**config.mk**
```make
export PLATFORM = asap7
export DESIGN_NAME = display_driver
export DESIGN_NICKNAME = d
export VERILOG_FILES = /design/src/rtl/display_driver.sv
export SDC_FILE = /design/constraint.sdc
export NUM_CORES = 1
export LEC_CHECK = 0
export BUFFER_PORTS_ARGS = -buffer_cell BUFx4_ASAP7_75t_R
export CAP_MARGIN = 20
export CORE_MARGIN = 1.2
export CORE_UTILIZATION = 50
export CORNER = TC
export CTS_BUF_LIST = BUFx16f_ASAP7_75t_R
export CTS_CLUSTER_DIAMETER = 15
export DETAILED_ROUTE_END_ITERATION = 12
export PLACE_DENSITY = 0.79
export SYNTH_ARGS = -nofsm -noshare
export SYNTH_HDL_FRONTEND = slang
export SYNTH_SLANG_ARGS = --single-unit
```
**constraint.sdc**
```tcl
# times in ps, capacitances in fF
create_clock -name clk -period 450 [get_ports clk]
set_input_delay 22.5 -clock clk [delete_from_list [all_inputs] [get_ports clk]]
set_output_delay 22.5 -clock clk [all_outputs]
set_load 5 [all_outputs]
```
**src/rtl/display_driver.sv**
```systemverilog
// display_driver: iterative double-dabble binary-to-BCD converter feeding a multiplexed 4-digit 7-segment display
module display_driver #(
    parameter int REFRESH_DIV = 1000
) (
    input  logic        clk,
    input  logic        rst_n,
    input  logic [9:0]  value,
    output logic [6:0]  seg,
    output logic [3:0]  dig_en,
    output logic [15:0] bcd,
    output logic        busy
);
    localparam int RW = $clog2(REFRESH_DIV);
    localparam logic [RW-1:0] LAST = RW'(REFRESH_DIV - 1);

    typedef enum logic {IDLE, SHIFT} state_t;

    state_t        state, state_next;
    logic [25:0]   sr, shifted;
    logic [3:0]    iter;
    logic [9:0]    last_value;
    logic          start, done;
    logic [RW-1:0] refresh;
    logic [1:0]    idx;
    logic [3:0]    digit;
    logic          blank;

    function automatic logic [6:0] font(input logic [3:0] d);
        case (d)
            4'd0:    font = 7'h3F;
            4'd1:    font = 7'h06;
            4'd2:    font = 7'h5B;
            4'd3:    font = 7'h4F;
            4'd4:    font = 7'h66;
            4'd5:    font = 7'h6D;
            4'd6:    font = 7'h7D;
            4'd7:    font = 7'h07;
            4'd8:    font = 7'h7F;
            4'd9:    font = 7'h6F;
            default: font = 7'h00;
        endcase
    endfunction

    // Converter state register
    always_ff @(posedge clk) begin
        if (!rst_n) state <= IDLE;
        else        state <= state_next;
    end

    // Start a conversion on a changed input; finish after the tenth shift
    always_comb begin
        state_next = state;
        start      = 1'b0;
        done       = 1'b0;
        if (state == IDLE) begin
            if (value != last_value) begin
                start      = 1'b1;
                state_next = SHIFT;
            end
        end else if (iter == 4'd9) begin
            done       = 1'b1;
            state_next = IDLE;
        end
    end

    // One double-dabble step: add 3 to every BCD nibble >= 5, then shift left
    always_comb begin
        shifted = sr;
        for (int i = 0; i < 4; i++)
            if (sr[10+4*i +: 4] >= 4'd5) shifted[10+4*i +: 4] = sr[10+4*i +: 4] + 4'd3;
        shifted = {shifted[24:0], 1'b0};
    end

    // Converter datapath; bcd is written only with a finished result
    always_ff @(posedge clk) begin
        if (!rst_n) begin
            sr         <= '0;
            iter       <= '0;
            last_value <= '0;
            busy       <= 1'b0;
            bcd        <= '0;
        end else if (start) begin
            sr         <= {16'b0, value};
            last_value <= value;
            busy       <= 1'b1;
            iter       <= '0;
        end else if (state == SHIFT) begin
            sr   <= shifted;
            iter <= iter + 4'd1;
            if (done) begin
                bcd  <= shifted[25:10];
                busy <= 1'b0;
            end
        end
    end

    // Select the current digit and blank leading zeros above the units place
    always_comb begin
        digit = bcd[4*idx +: 4];
        blank = (idx == 2'd3) ? (bcd[15:12] == 4'd0) :
                (idx == 2'd2) ? (bcd[15:8] == 8'd0) :
                (idx == 2'd1) ? (bcd[15:4] == 12'd0) : 1'b0;
    end

    // Refresh timer, digit rotation and registered segment/enable outputs
    always_ff @(posedge clk) begin
        if (!rst_n) begin
            refresh <= '0;
            idx     <= '0;
            dig_en  <= '0;
            seg     <= '0;
        end else begin
            refresh <= (refresh == LAST) ? '0 : refresh + RW'(1);
            if (refresh == LAST) idx <= idx + 2'd1;
            dig_en  <= 4'b0001 << idx;
            seg     <= blank ? 7'h00 : font(digit);
        end
    end
endmodule

```
==> metrics.md, run 1 <==
| Metric | Value |
|---|---|
| Die ar. | 174 µm² |
| Total GRT Usage | 6.95% |
| Final Hold Fails | 0 |
| Gate Count Post-Synth | between 400 and 500 |
| Clock-pin slew on the worst setup and hold paths | 11 ps |
| Commonest cells post-synth | DFFHQNx1, NAND2x1, INVx1 |
| # diodes | 0 |
| M4 WL | 45 µm |
| Fin cells | 557 |
| Async set-or-reset flop fraction in the synthesized netlist | 0% |
| Max-slew headroom | 44.4% |
| Reg2reg path depth | 5 |
| First-pass GRT wire length | between 1.5 and 2 mm |
| CTS Hold Bufs | 0 |
| Hold path depth | 2 |
| Vias in the first global route | around 3700 |
| Synth top area share | 40.7% |
| DRC viols | 0 |
| Port bufs | 39 |
| Final HPWL DP | 692 µm |
| Post-DP Area | 62.6 µm² |
| Site row count | 39 |
| Most area-consuming cells after synthesis | DFFHQNx1, OA211x2, NAND2x1 |
| Multi-input logic area | 30.1 µm² |
| Total wire length | slightly below 1 mm |
| CTS root buf | BUFx16f |
| Mapped Area | 58.1 µm² |
| Number of DRC markers in iteration 0 | 120 |
| TritonCTS clock tree | built |
| Maximum clock path buffer count | 2 |
| Total iterations of the first detailed-routing run | 4 |
| Final max-slew violation count | 0 |
| Netlist cell types | 31 |
| Syn_area_per_cell | approximately 0.13 µm² |
| Final Skew | between 3 and 4 ps |
| Vias per Instance | 6.86 |
| Final ANT Viol Nets | 0 |
| Req. time, crit path | 493 ps |
| CTS Buf Count | 9 |
| #FFs+latches synth | 81 |
| Vias | 3820 |
| Final #Nets | 486 |
| Cts repair resizes | 0 |
| Yosys warnings | 1 |
| Worst-Margin Slew | between 150 and 200 ps |
| Top-count cell post-synth | DFFHQNx1 |
| PwrDens | around 8000 nW/µm² |
| Final WS setup | 126 ps |
| Fmax | 3080 MHz |
| # IOs | 40 |
| Max cap viols | 0 |
| Starting Density | 51.6% |
| Die Y | between 10 and 15 µm |
| Routed length on M2 | 392 µm |
| Pre-CTS WS | 131 ps |
| Post-route cell area | between 60 and 70 µm² |
| Worst Path Max Fanout | 22 |
| Routability congestion estimate | 0.544 |
| Commonest register cell after synthesis | DFFHQNx1 |
| Setup Fix Bufs, Post-CTS | 0 |
| Setup violators final | 0 |
| FF+latch area | 23.6 µm² |
| Share of cells above drive strength 1 | around a third |
| FILL cells | 567 |
| Pleak | 64.7 nW |
| Sink Count | 81 |
| Wire per inst | between 1.5 and 2 µm |
| Max VDD drop | between 3 and 4 mV |
| Total core area | 113 µm² |
| Largest net degree at the start of global routing | 47 |
| RSZ-0062 raised after global routing | no |
| Clock Latency Late Sink | 47 ps |
| Run status | finished, final reports clean |
| Critical Path End Type | register |
| P&R area growth vs syn | 14.4% |
| Tot Pwr | 0.000530 W |
| Critical path start-end classification | register to register |
| CTS H-tree depth | 3 |
| Placed cell count | 541 |
| Worst hold path type | primary input to register |
| Die W | 13.2 µm |
| Routed M3 length | ~500 µm |
| Synth Net Count | 457 |
| CP arrival | 367 ps |
| Setup TNS | 0 ps |
| Fin crit share | around 72% |
| Critical Path Start Type | register |
| Cell taking the most area after synthesis | DFFHQNx1 |
| Sequential share of the synthesized area | 40.7% |
| Crit path time final | 324 ps |
| Grt ovf | 0 |
==> routing by layer <==
metal  vias to the layer above  share of wire [%]  global-route usage (%)
M5                           0                3.7                    3.09
M6                           0                  0                       0
M1                        1564                  -                       -
M2                        2062                 40                    15.1
M4                          39                4.6                    1.41
M7                           -                  0                       0
M3                         155                 51                    14.3
==> logic make-up after synthesis <==
| family | share of synthesized area, % |
|---|---|
| simple gates | 22.1 |
| compound gates | 23.7 |
| flops | 40.7 |
| buf+inv | 7.51 |
| xor+xnor | 6.00 |
==> metrics by stage <==
| stage | util, % | hold WS [ps] |
|---|---|---|
| CTS | 59.0 | 16.8 |
| detailed placement | 55.6 | 64.2 |
| floorplan | - | 41.9 |
| global placement | 55.6 | 63.9 |
| finish | 59.0 | 17.5 |
| global route | 59.0 | 16.2 |
==> final timing paths <==
kind / to / from / slack [ps]
hold reg to reg: sr[5] / sr[4] / 63
setup reg to reg: seg[6] / idx[1] / 126
hold / removal: last_value[0] / value[0] / 18
setup / recovery: seg[6] / idx[1] / 126
==> cell usage in the layout (no fill, tap or decap), types with 14 or more instances in the layout <==
cell / count
AND2x2: 16
AND3x1: 22
AND4x1: 14
AO21x1: 36
BUFx4: 39
DFFHQNx1: 81
INVx1: 50
NAND2x1: 52
OA211x2: 48
==> where the power goes <==
group	switching [W]	total (W)	internal [W]	leakage (nW)
Clock	0.0000905	0.000260	0.000170	5.91
Sequential	0.00000622	0.000228	0.000222	18.0
Combinational	0.0000215	0.0000416	0.0000201	40.7
Total	0.000118	0.000530	0.000412	64.7
==> critical path, cell delays in order, from the launching register on <==
cell and delay (ps):
DFFHQNx1 124, NAND2x1 20, OA211x2 51, OR4x2 57
OR2x2 28, OA211x2 34
==> flip-flops by register name, summed over array words and instances, names as in the netlist <==
| signal | flops |
|---|---|
| idx | 2 |
| sr | 26 |
| iter | 4 |
| busy | 1 |
| dig_en | 4 |
| bcd | 16 |
| seg | 7 |
| state | 1 |
| refresh | 10 |
| last_value | 10 |
==> final cells by class <==
type / instances / share of cell area [%]
timing repair buffer: 43 / 6.52
tap: 78 / 3.42
inverter: 51 / 3.40
multi-input combinational: 288 / 45.3
sequential: 81 / 35.6
clock buffer: 11 / 5.31
clock inverter: 5 / 0.461
Note: power is estimated with default switching activity, not from simulation.
==> inputs of run 2 (changes only) <==
==> constraint.sdc (replaced) <==
# times in ps, capacitances in fF
create_clock -name clk -period 315 [get_ports clk]
set_input_delay 15.75 -clock clk [delete_from_list [all_inputs] [get_ports clk]]
set_output_delay 15.75 -clock clk [all_outputs]
set_load 5 [all_outputs]
==> run 2 against run 1 <==
Global-route usage is 0.20 points higher; critical path depth unchanged; flip-flop and latch count did not move; non-clock buffer count rose by 5; clock skew rose by 1.4 ps; sequential share of layout area barely moved; core utilization is essentially flat; wire length grew 2.0%; maximum frequency increased by 15%; design area about the same.
==> metrics.md, run 2 (same netlist as run 1, synthesis figures left out) <==
| Metric | Value |
|---|---|
| CTS root buf | BUFx16f |
| Routed length on M2 | 385 µm |
| Worst-Margin Slew | about 120 ps |
| # diodes | 0 |
| Vias per Instance | a little under 7 |
| GR Layer Usage M2 | 15.5% |
| Critical Path Start Type | register |
| Hold path depth | 2 |
| Worst hold margin | about 9.6 ps |
| DRC viols | 0 |
| Multi-input logic area | 30.1 µm² |
| Number of flip-flops in the largest register | 26 |
| Vias in the first global route | 3659 |
| Routed M3 length | 515 µm |
| Die ar. | around 170 µm² |
| Setup Fix Bufs, Post-CTS | 0 |
| R2r setup slk | 33 ps |
| Reg-to-reg critical path endpoint | refresh[9] |
| # IOs | 40 |
| M4 WL | 64 µm |
| Largest net degree at the start of global routing | 47 |
| Die W | 13.2 µm |
| Final Skew | 4.60 ps |
| Post-DP Area | 63.1 µm² |
| Clock Latency Late Sink | between 40 and 50 ps |
| Port bufs | 39 |
| Clock-pin slew on the worst setup and hold paths | 11 ps |
| CP arrival | 316 ps |
| First-pass GRT wire length | 1.67 mm |
| Routability congestion estimate | 0.548 |
| Commonest non-fill, non-tap cells in the layout | DFFHQNx1, NAND2x1, INVx1 |
| Pre-CTS WS | roughly 32 ps |
| Utilization after layout | ~59% |
| Maximum clock path buffer count | 2 |
| Die Y | approximately 13 µm |
| Worst hold path type | primary input to register |
| Final WS setup | 32.7 ps |
| Total iterations of the first detailed-routing run | 4 |
| Biggest register | sr |
| CTS H-tree depth | 3 |
| Crit path time final | 282 ps |
| Cts repair resizes | 0 |
| Gr busiest metal | M2 |
| Hold_sp | value[0] |
| Critical Path End Type | register |
| Final max-slew violation count | 0 |
| Total GRT Usage | 7.15% |
| R2r startpoint | refresh[0] |
| Final #Nets | 491 |
| PwrDens | around 11000 nW/µm² |
| Grt ovf | 0 |
| Site row count | 39 |
| Critical path start-end classification | register to register |
| Final ANT Viol Nets | 0 |
| Final HPWL DP | 713 µm |
| TritonCTS clock tree | built |
| Req. time, crit path | 349 ps |
| Max VDD drop | 4.61 mV |
| Share of cells above drive strength 1 | between 30% and 40% |
| CTS Buf Count | 9 |
| Sink Count | 81 |
| Fin crit share | 89.6% |
| CTS Hold Bufs | 0 |
| Post-route cell area | 66.4 µm² |
| Max-slew headroom | 62.9% |
| Largest regs | sr x26, bcd x16 |
| FILL cells | 572 |
| Setup violators final | 0 |
| Total core area | 113 µm² |
| Vias | roughly 3800 |
| Starting Density | 51.6% |
| Wire per inst | roughly 1.8 µm |
| Setup TNS | 0 ps |
| RSZ-0062 raised after global routing | no |
| Worst Path Max Fanout | 5 |
| M3 Track Usage GR | 14.9% |
| Fmax | between 3000 and 4000 MHz |
| Max cap viols | 0 |
| Reg2reg path depth | 5 |
| Most common cell after layout, fill and taps aside | DFFHQNx1 |
| WHS Endpoint | last_value[0] |
| P&R area growth vs syn | 14.3% |
| Number of DRC markers in iteration 0 | 59 |
| FF+latch area | 23.6 µm² |
| Total wire length | 992 µm |
| GR Util M4 | under 10% |
| Final Hold Fails | 0 |
| Run status | finished, final reports clean |
| Pleak | 64.9 nW |
run 2: cell types whose count changed in the layout (fill, tap and decap cells not counted), sizes merged:
cell,delta
BUF,+3
INV,+1
run 2: critical path: stages (launching register included):
cell	delay [ps]
DFFHQNx1	66
OR4x1	53
OR3x1	47
OR4x1	47
XOR2x2	36
AND2x2	19
run 2: layout make-up:
type	instances	area share, %
flip-flops and latches	81	35.6
inverters	51	3.40
repair buffers	48	7.36
clock inverters	6	0.549
clock buffers	9	4.35
well taps	78	3.43
multi-input cells	288	45.3
run 2: worst max path at each step:
stage	startpoint	end	slack, ps	cells after the start
6_report	refresh[0]	refresh[9]	33	5
5_1_grt	refresh[0]	refresh[9]	27	5
4_1_cts	refresh[0]	refresh[9]	33	5
3_5_place_dp	refresh[0]	refresh[9]	32	5
3_3_place_gp	refresh[0]	refresh[9]	37	5
2_1_floorplan	refresh[0]	refresh[9]	42	5
run 2: layer usage:
metal  vias to the layer above  part of all wire [%]
M6                           0                     0
M2                        2049                    39
M5                           0                   2.7
M1                        1576                     -
M3                         167                    52
M7                           -                     0
M4                          33                   6.5
run 2: power breakdown:
part           switching, W  internal (W)
combinational     0.0000309     0.0000297
clock              0.000123      0.000200
sequential       0.00000899      0.000317
total              0.000163      0.000547
run 2: through the flow:
stage | power, W | cells
after global routing | 0.000726 | 561
after CTS | 0.000712 | 561
final | 0.000709 | 561
after floorplan | 0.000381 | 445
after detailed placement | 0.000393 | 546
after global placement | 0.000392 | 546
==> inputs of run 3 (changes only) <==
--- a/config.mk
+++ b/config.mk
@@ -5,6 +5,7 @@
 export SDC_FILE = /design/constraint.sdc
 export NUM_CORES = 1
 export LEC_CHECK = 0
+export ABC_AREA = 1
 export BUFFER_PORTS_ARGS = -buffer_cell BUFx4_ASAP7_75t_R
 export CAP_MARGIN = 20
 export CORE_MARGIN = 1.2
@@ -13,7 +14,7 @@
 export CTS_BUF_LIST = BUFx16f_ASAP7_75t_R
 export CTS_CLUSTER_DIAMETER = 15
 export DETAILED_ROUTE_END_ITERATION = 12
-export PLACE_DENSITY = 0.79
+export PLACE_DENSITY = 0.78
 export SYNTH_ARGS = -nofsm -noshare
 export SYNTH_HDL_FRONTEND = slang
 export SYNTH_SLANG_ARGS = --single-unit
==> run 3 against run 2 <==
Design area grew 8.2%; flip-flop and latch count is the same; count of clock-buffer cells in the layout grew 1; setup slack lost 2.3 ps; critical path type unchanged; critical endpoint is now seg[1]; largest power group is now the clock network.
==> metrics.md, run 3 <==
| Metric | Value |
|---|---|
| Crit. Startpoint | idx[0] |
| Max VDD drop | between 6 and 7 mV |
| Biggest register | sr |
| Total wire length | 1.01 mm |
| Run status | finished, final reports clean |
| FILL cells | between 600 and 700 |
| Final WS setup | approximately 30 ps |
| Pleak | approximately 70 nW |
| Cts repair resizes | 0 |
| Maximum clock path buffer count | 2 |
| Synth Net Count | roughly 520 |
| Reg-to-reg critical path endpoint | seg[1] |
| R2r startpoint | idx[0] |
| Site row count | 40 |
| Worst-Margin Slew | 149 ps |
| CTS root buf | BUFx16f |
| Grt ovf | 0 |
| CTS H-tree depth | 3 |
| CP arrival | 315 ps |
| Die ar. | around 190 µm² |
| First-pass GRT wire length | 1.72 mm |
| Final max-slew violation count | 0 |
| Utilization after layout | 59.8% |
| Tot Pwr | 0.000727 W |
| Setup TNS | 0 ps |
| Share of cells above drive strength 1 | roughly 24% |
| Gate Count Post-Synth | 509 |
| Main combinational cell family by area after synthesis | simple AND/OR/NAND/NOR gates |
| Most area-consuming cells after synthesis | DFFHQNx1, AOI21x1, NOR2x1 |
| Final #Nets | 560 |
| Cell taking the most area after synthesis | DFFHQNx1 |
| Critical-path top delay cell | DFFHQNx1 |
| Netlist cell types | 31 |
| Port bufs | 39 |
| Total GRT Usage | 7.12% |
| Worst hold margin | 1.91 ps |
| Die W | 13.6 µm |
| R2r setup slk | 30 ps |
| Top-count cell post-synth | INVx1 |
| PwrDens | 10100 nW/µm² |
| DRC viols | 0 |
| Commonest cells post-synth | INVx1, DFFHQNx1, NOR2x1 |
| Commonest register cell after synthesis | DFFHQNx1 |
| Setup Fix Bufs, Post-CTS | 0 |
| Starting Density | 52.3% |
| Clock Latency Late Sink | 48 ps |
| Mapped Area | 62.9 µm² |
| Total core area | about 120 µm² |
| # diodes | 0 |
| Vias in the first global route | 3898 |
| CP Capture Point | seg[1] |
| Final Hold Fails | 0 |
| Sequential share of the synthesized area | between 30% and 40% |
| Final Skew | 3.55 ps |
| Req. time, crit path | ~350 ps |
| Post-synthesis xor/xnor area fraction | 5.36% |
| RSZ-0062 raised after global routing | no |
| TritonCTS clock tree | built |
| Die Y | 13.6 µm |
| P&R area growth vs syn | 14.3% |
| Clock-pin slew on the worst setup and hold paths | 11 ps |
| Fmax | 3510 MHz |
| Critical path start-end classification | register to register |
| Synth top area share | 37.6% |
| Max-slew headroom | 53.4% |
| Simple-Gate Fraction of Synth Area | roughly a quarter |
| Number of DRC markers in iteration 0 | 61 |
| Reg2reg path depth | 7 |
| Total iterations of the first detailed-routing run | 3 |
| Max cap viols | 0 |
| Final ANT Viol Nets | 0 |
| Crit path time final | approximately 280 ps |
| Sink Count | approximately 80 |
| Most common cell after layout, fill and taps aside | INVx1 |
| Critical Path Start Type | register |
| Crit path cell chain | INVx3 -> NOR2x2 -> AOI22x1 -> OAI21x1 -> NOR2x2 -> OAI21x1 -> AOI21x1 |
| Largest net degree at the start of global routing | 38 |
| Vias per Instance | 6.32 |
| Fin crit share | 90.3% |
| # IOs | 40 |
| Syn_area_per_cell | ~0.12 µm² |
| Number of flip-flops in the largest register | 26 |
| Worst Path Max Fanout | 7 |
| Wire per inst | 1.59 µm |
| Routability congestion estimate | between 0.5 and 0.6 |
| Commonest non-fill, non-tap cells in the layout | INVx1, DFFHQNx1, NOR2x1 |
| Async set-or-reset flop fraction in the synthesized netlist | 0% |
| Fraction of the mapped netlist area in adder cells | 0% |
| CP max stage delay | between 70 and 80 ps |
| Vias | 4003 |
| #FFs+latches synth | 81 |
| CTS Buf Count | 9 |
| Yosys warnings | 1 |
| Setup violators final | 0 |
| Worst hold path type | primary input to register |
| Pre-CTS WS | between 30 and 40 ps |
| Final HPWL DP | 751 µm |
| Largest regs | sr x26, bcd x16 |
| Compound-Gate Fraction of Synth Area | 22.3% |
| Critical Path End Type | register |
run 3: kinds of logic after synthesis:
| logic type | after synthesis |
|---|---|
| and+or+nand+nor | 161 |
| AOI/OAI and AO/OA | 130 |
| buffers and inverters | 116 |
| DFF | 81 |
| xor gates and xnor gates | 21 |
run 3: final cells by class:
cell class,count,area (µm²),area share (%)
Inverter,94,4.21,5.86
Tap cell,80,2.33,3.25
Clock inverter,6,0.379,0.528
Timing Repair Buffer,50,5.10,7.10
Multi-Input combinational cell,312,33.0,45.9
Clock buffer,10,3.21,4.46
Sequential cell,81,23.6,32.9
run 3: how the worst min path moves through the flow:
| stage | from | end | slack (ps) | cells after the start |
|---|---|---|---|---|
| 3_5_place_dp | value[3] | sr[3] | 53 | 3 |
| 4_1_cts | value[3] | sr[3] | 0.6 | 3 |
| 5_1_grt | value[8] | sr[8] | 0.5 | 3 |
| 6_report | value[2] | sr[2] | 2 | 3 |
| 3_3_place_gp | value[4] | sr[4] | 52 | 3 |
| 2_1_floorplan | value[1] | sr[1] | 25 | 2 |
run 3: timing repair:
| item | in CTS | in global routing |
|---|---|---|
| hold endpoints to repair | 0 | 1 |
| hold buffers | 0 | 1 |
| setup endpoints to repair | 0 | 0 |
run 3: worst max-delay path: cells and delay by family (launching register included):
family | cells | cell delay, ps
compound gates | 4 | 116
flops | 1 | 77
simple gates | 2 | 45
buf+inv | 1 | 28
run 3: stage by stage:
| stage | std cells | instance area, µm² |
|---|---|---|
| after floorplan | 509 | 62.9 |
| after CTS | 632 | 71.8 |
| after global routing | 633 | 71.9 |
| final | 633 | 71.9 |
| after global placement | 616 | 68.2 |
| after detailed placement | 616 | 68.2 |
run 3: metal layers:
layer  vias to the layer above  part of all wire [%]  global-route usage (%)  routed length [µm]
M6                           0                     0                       0                   0
M3                         133                    52                    15.1                 525
M1                        1681                     -                       -                   -
M5                           0                   2.9                    2.54                  29
M2                        2147                    38                    14.9                 386
M7                           -                     0                       0                   0
M4                          42                   6.4                    2.18                  64
run 3: power breakdown:
part	internal (W)	switching [W]
logic	0.0000222	0.0000342
registers	0.000314	0.00000448
clock network	0.000223	0.000129
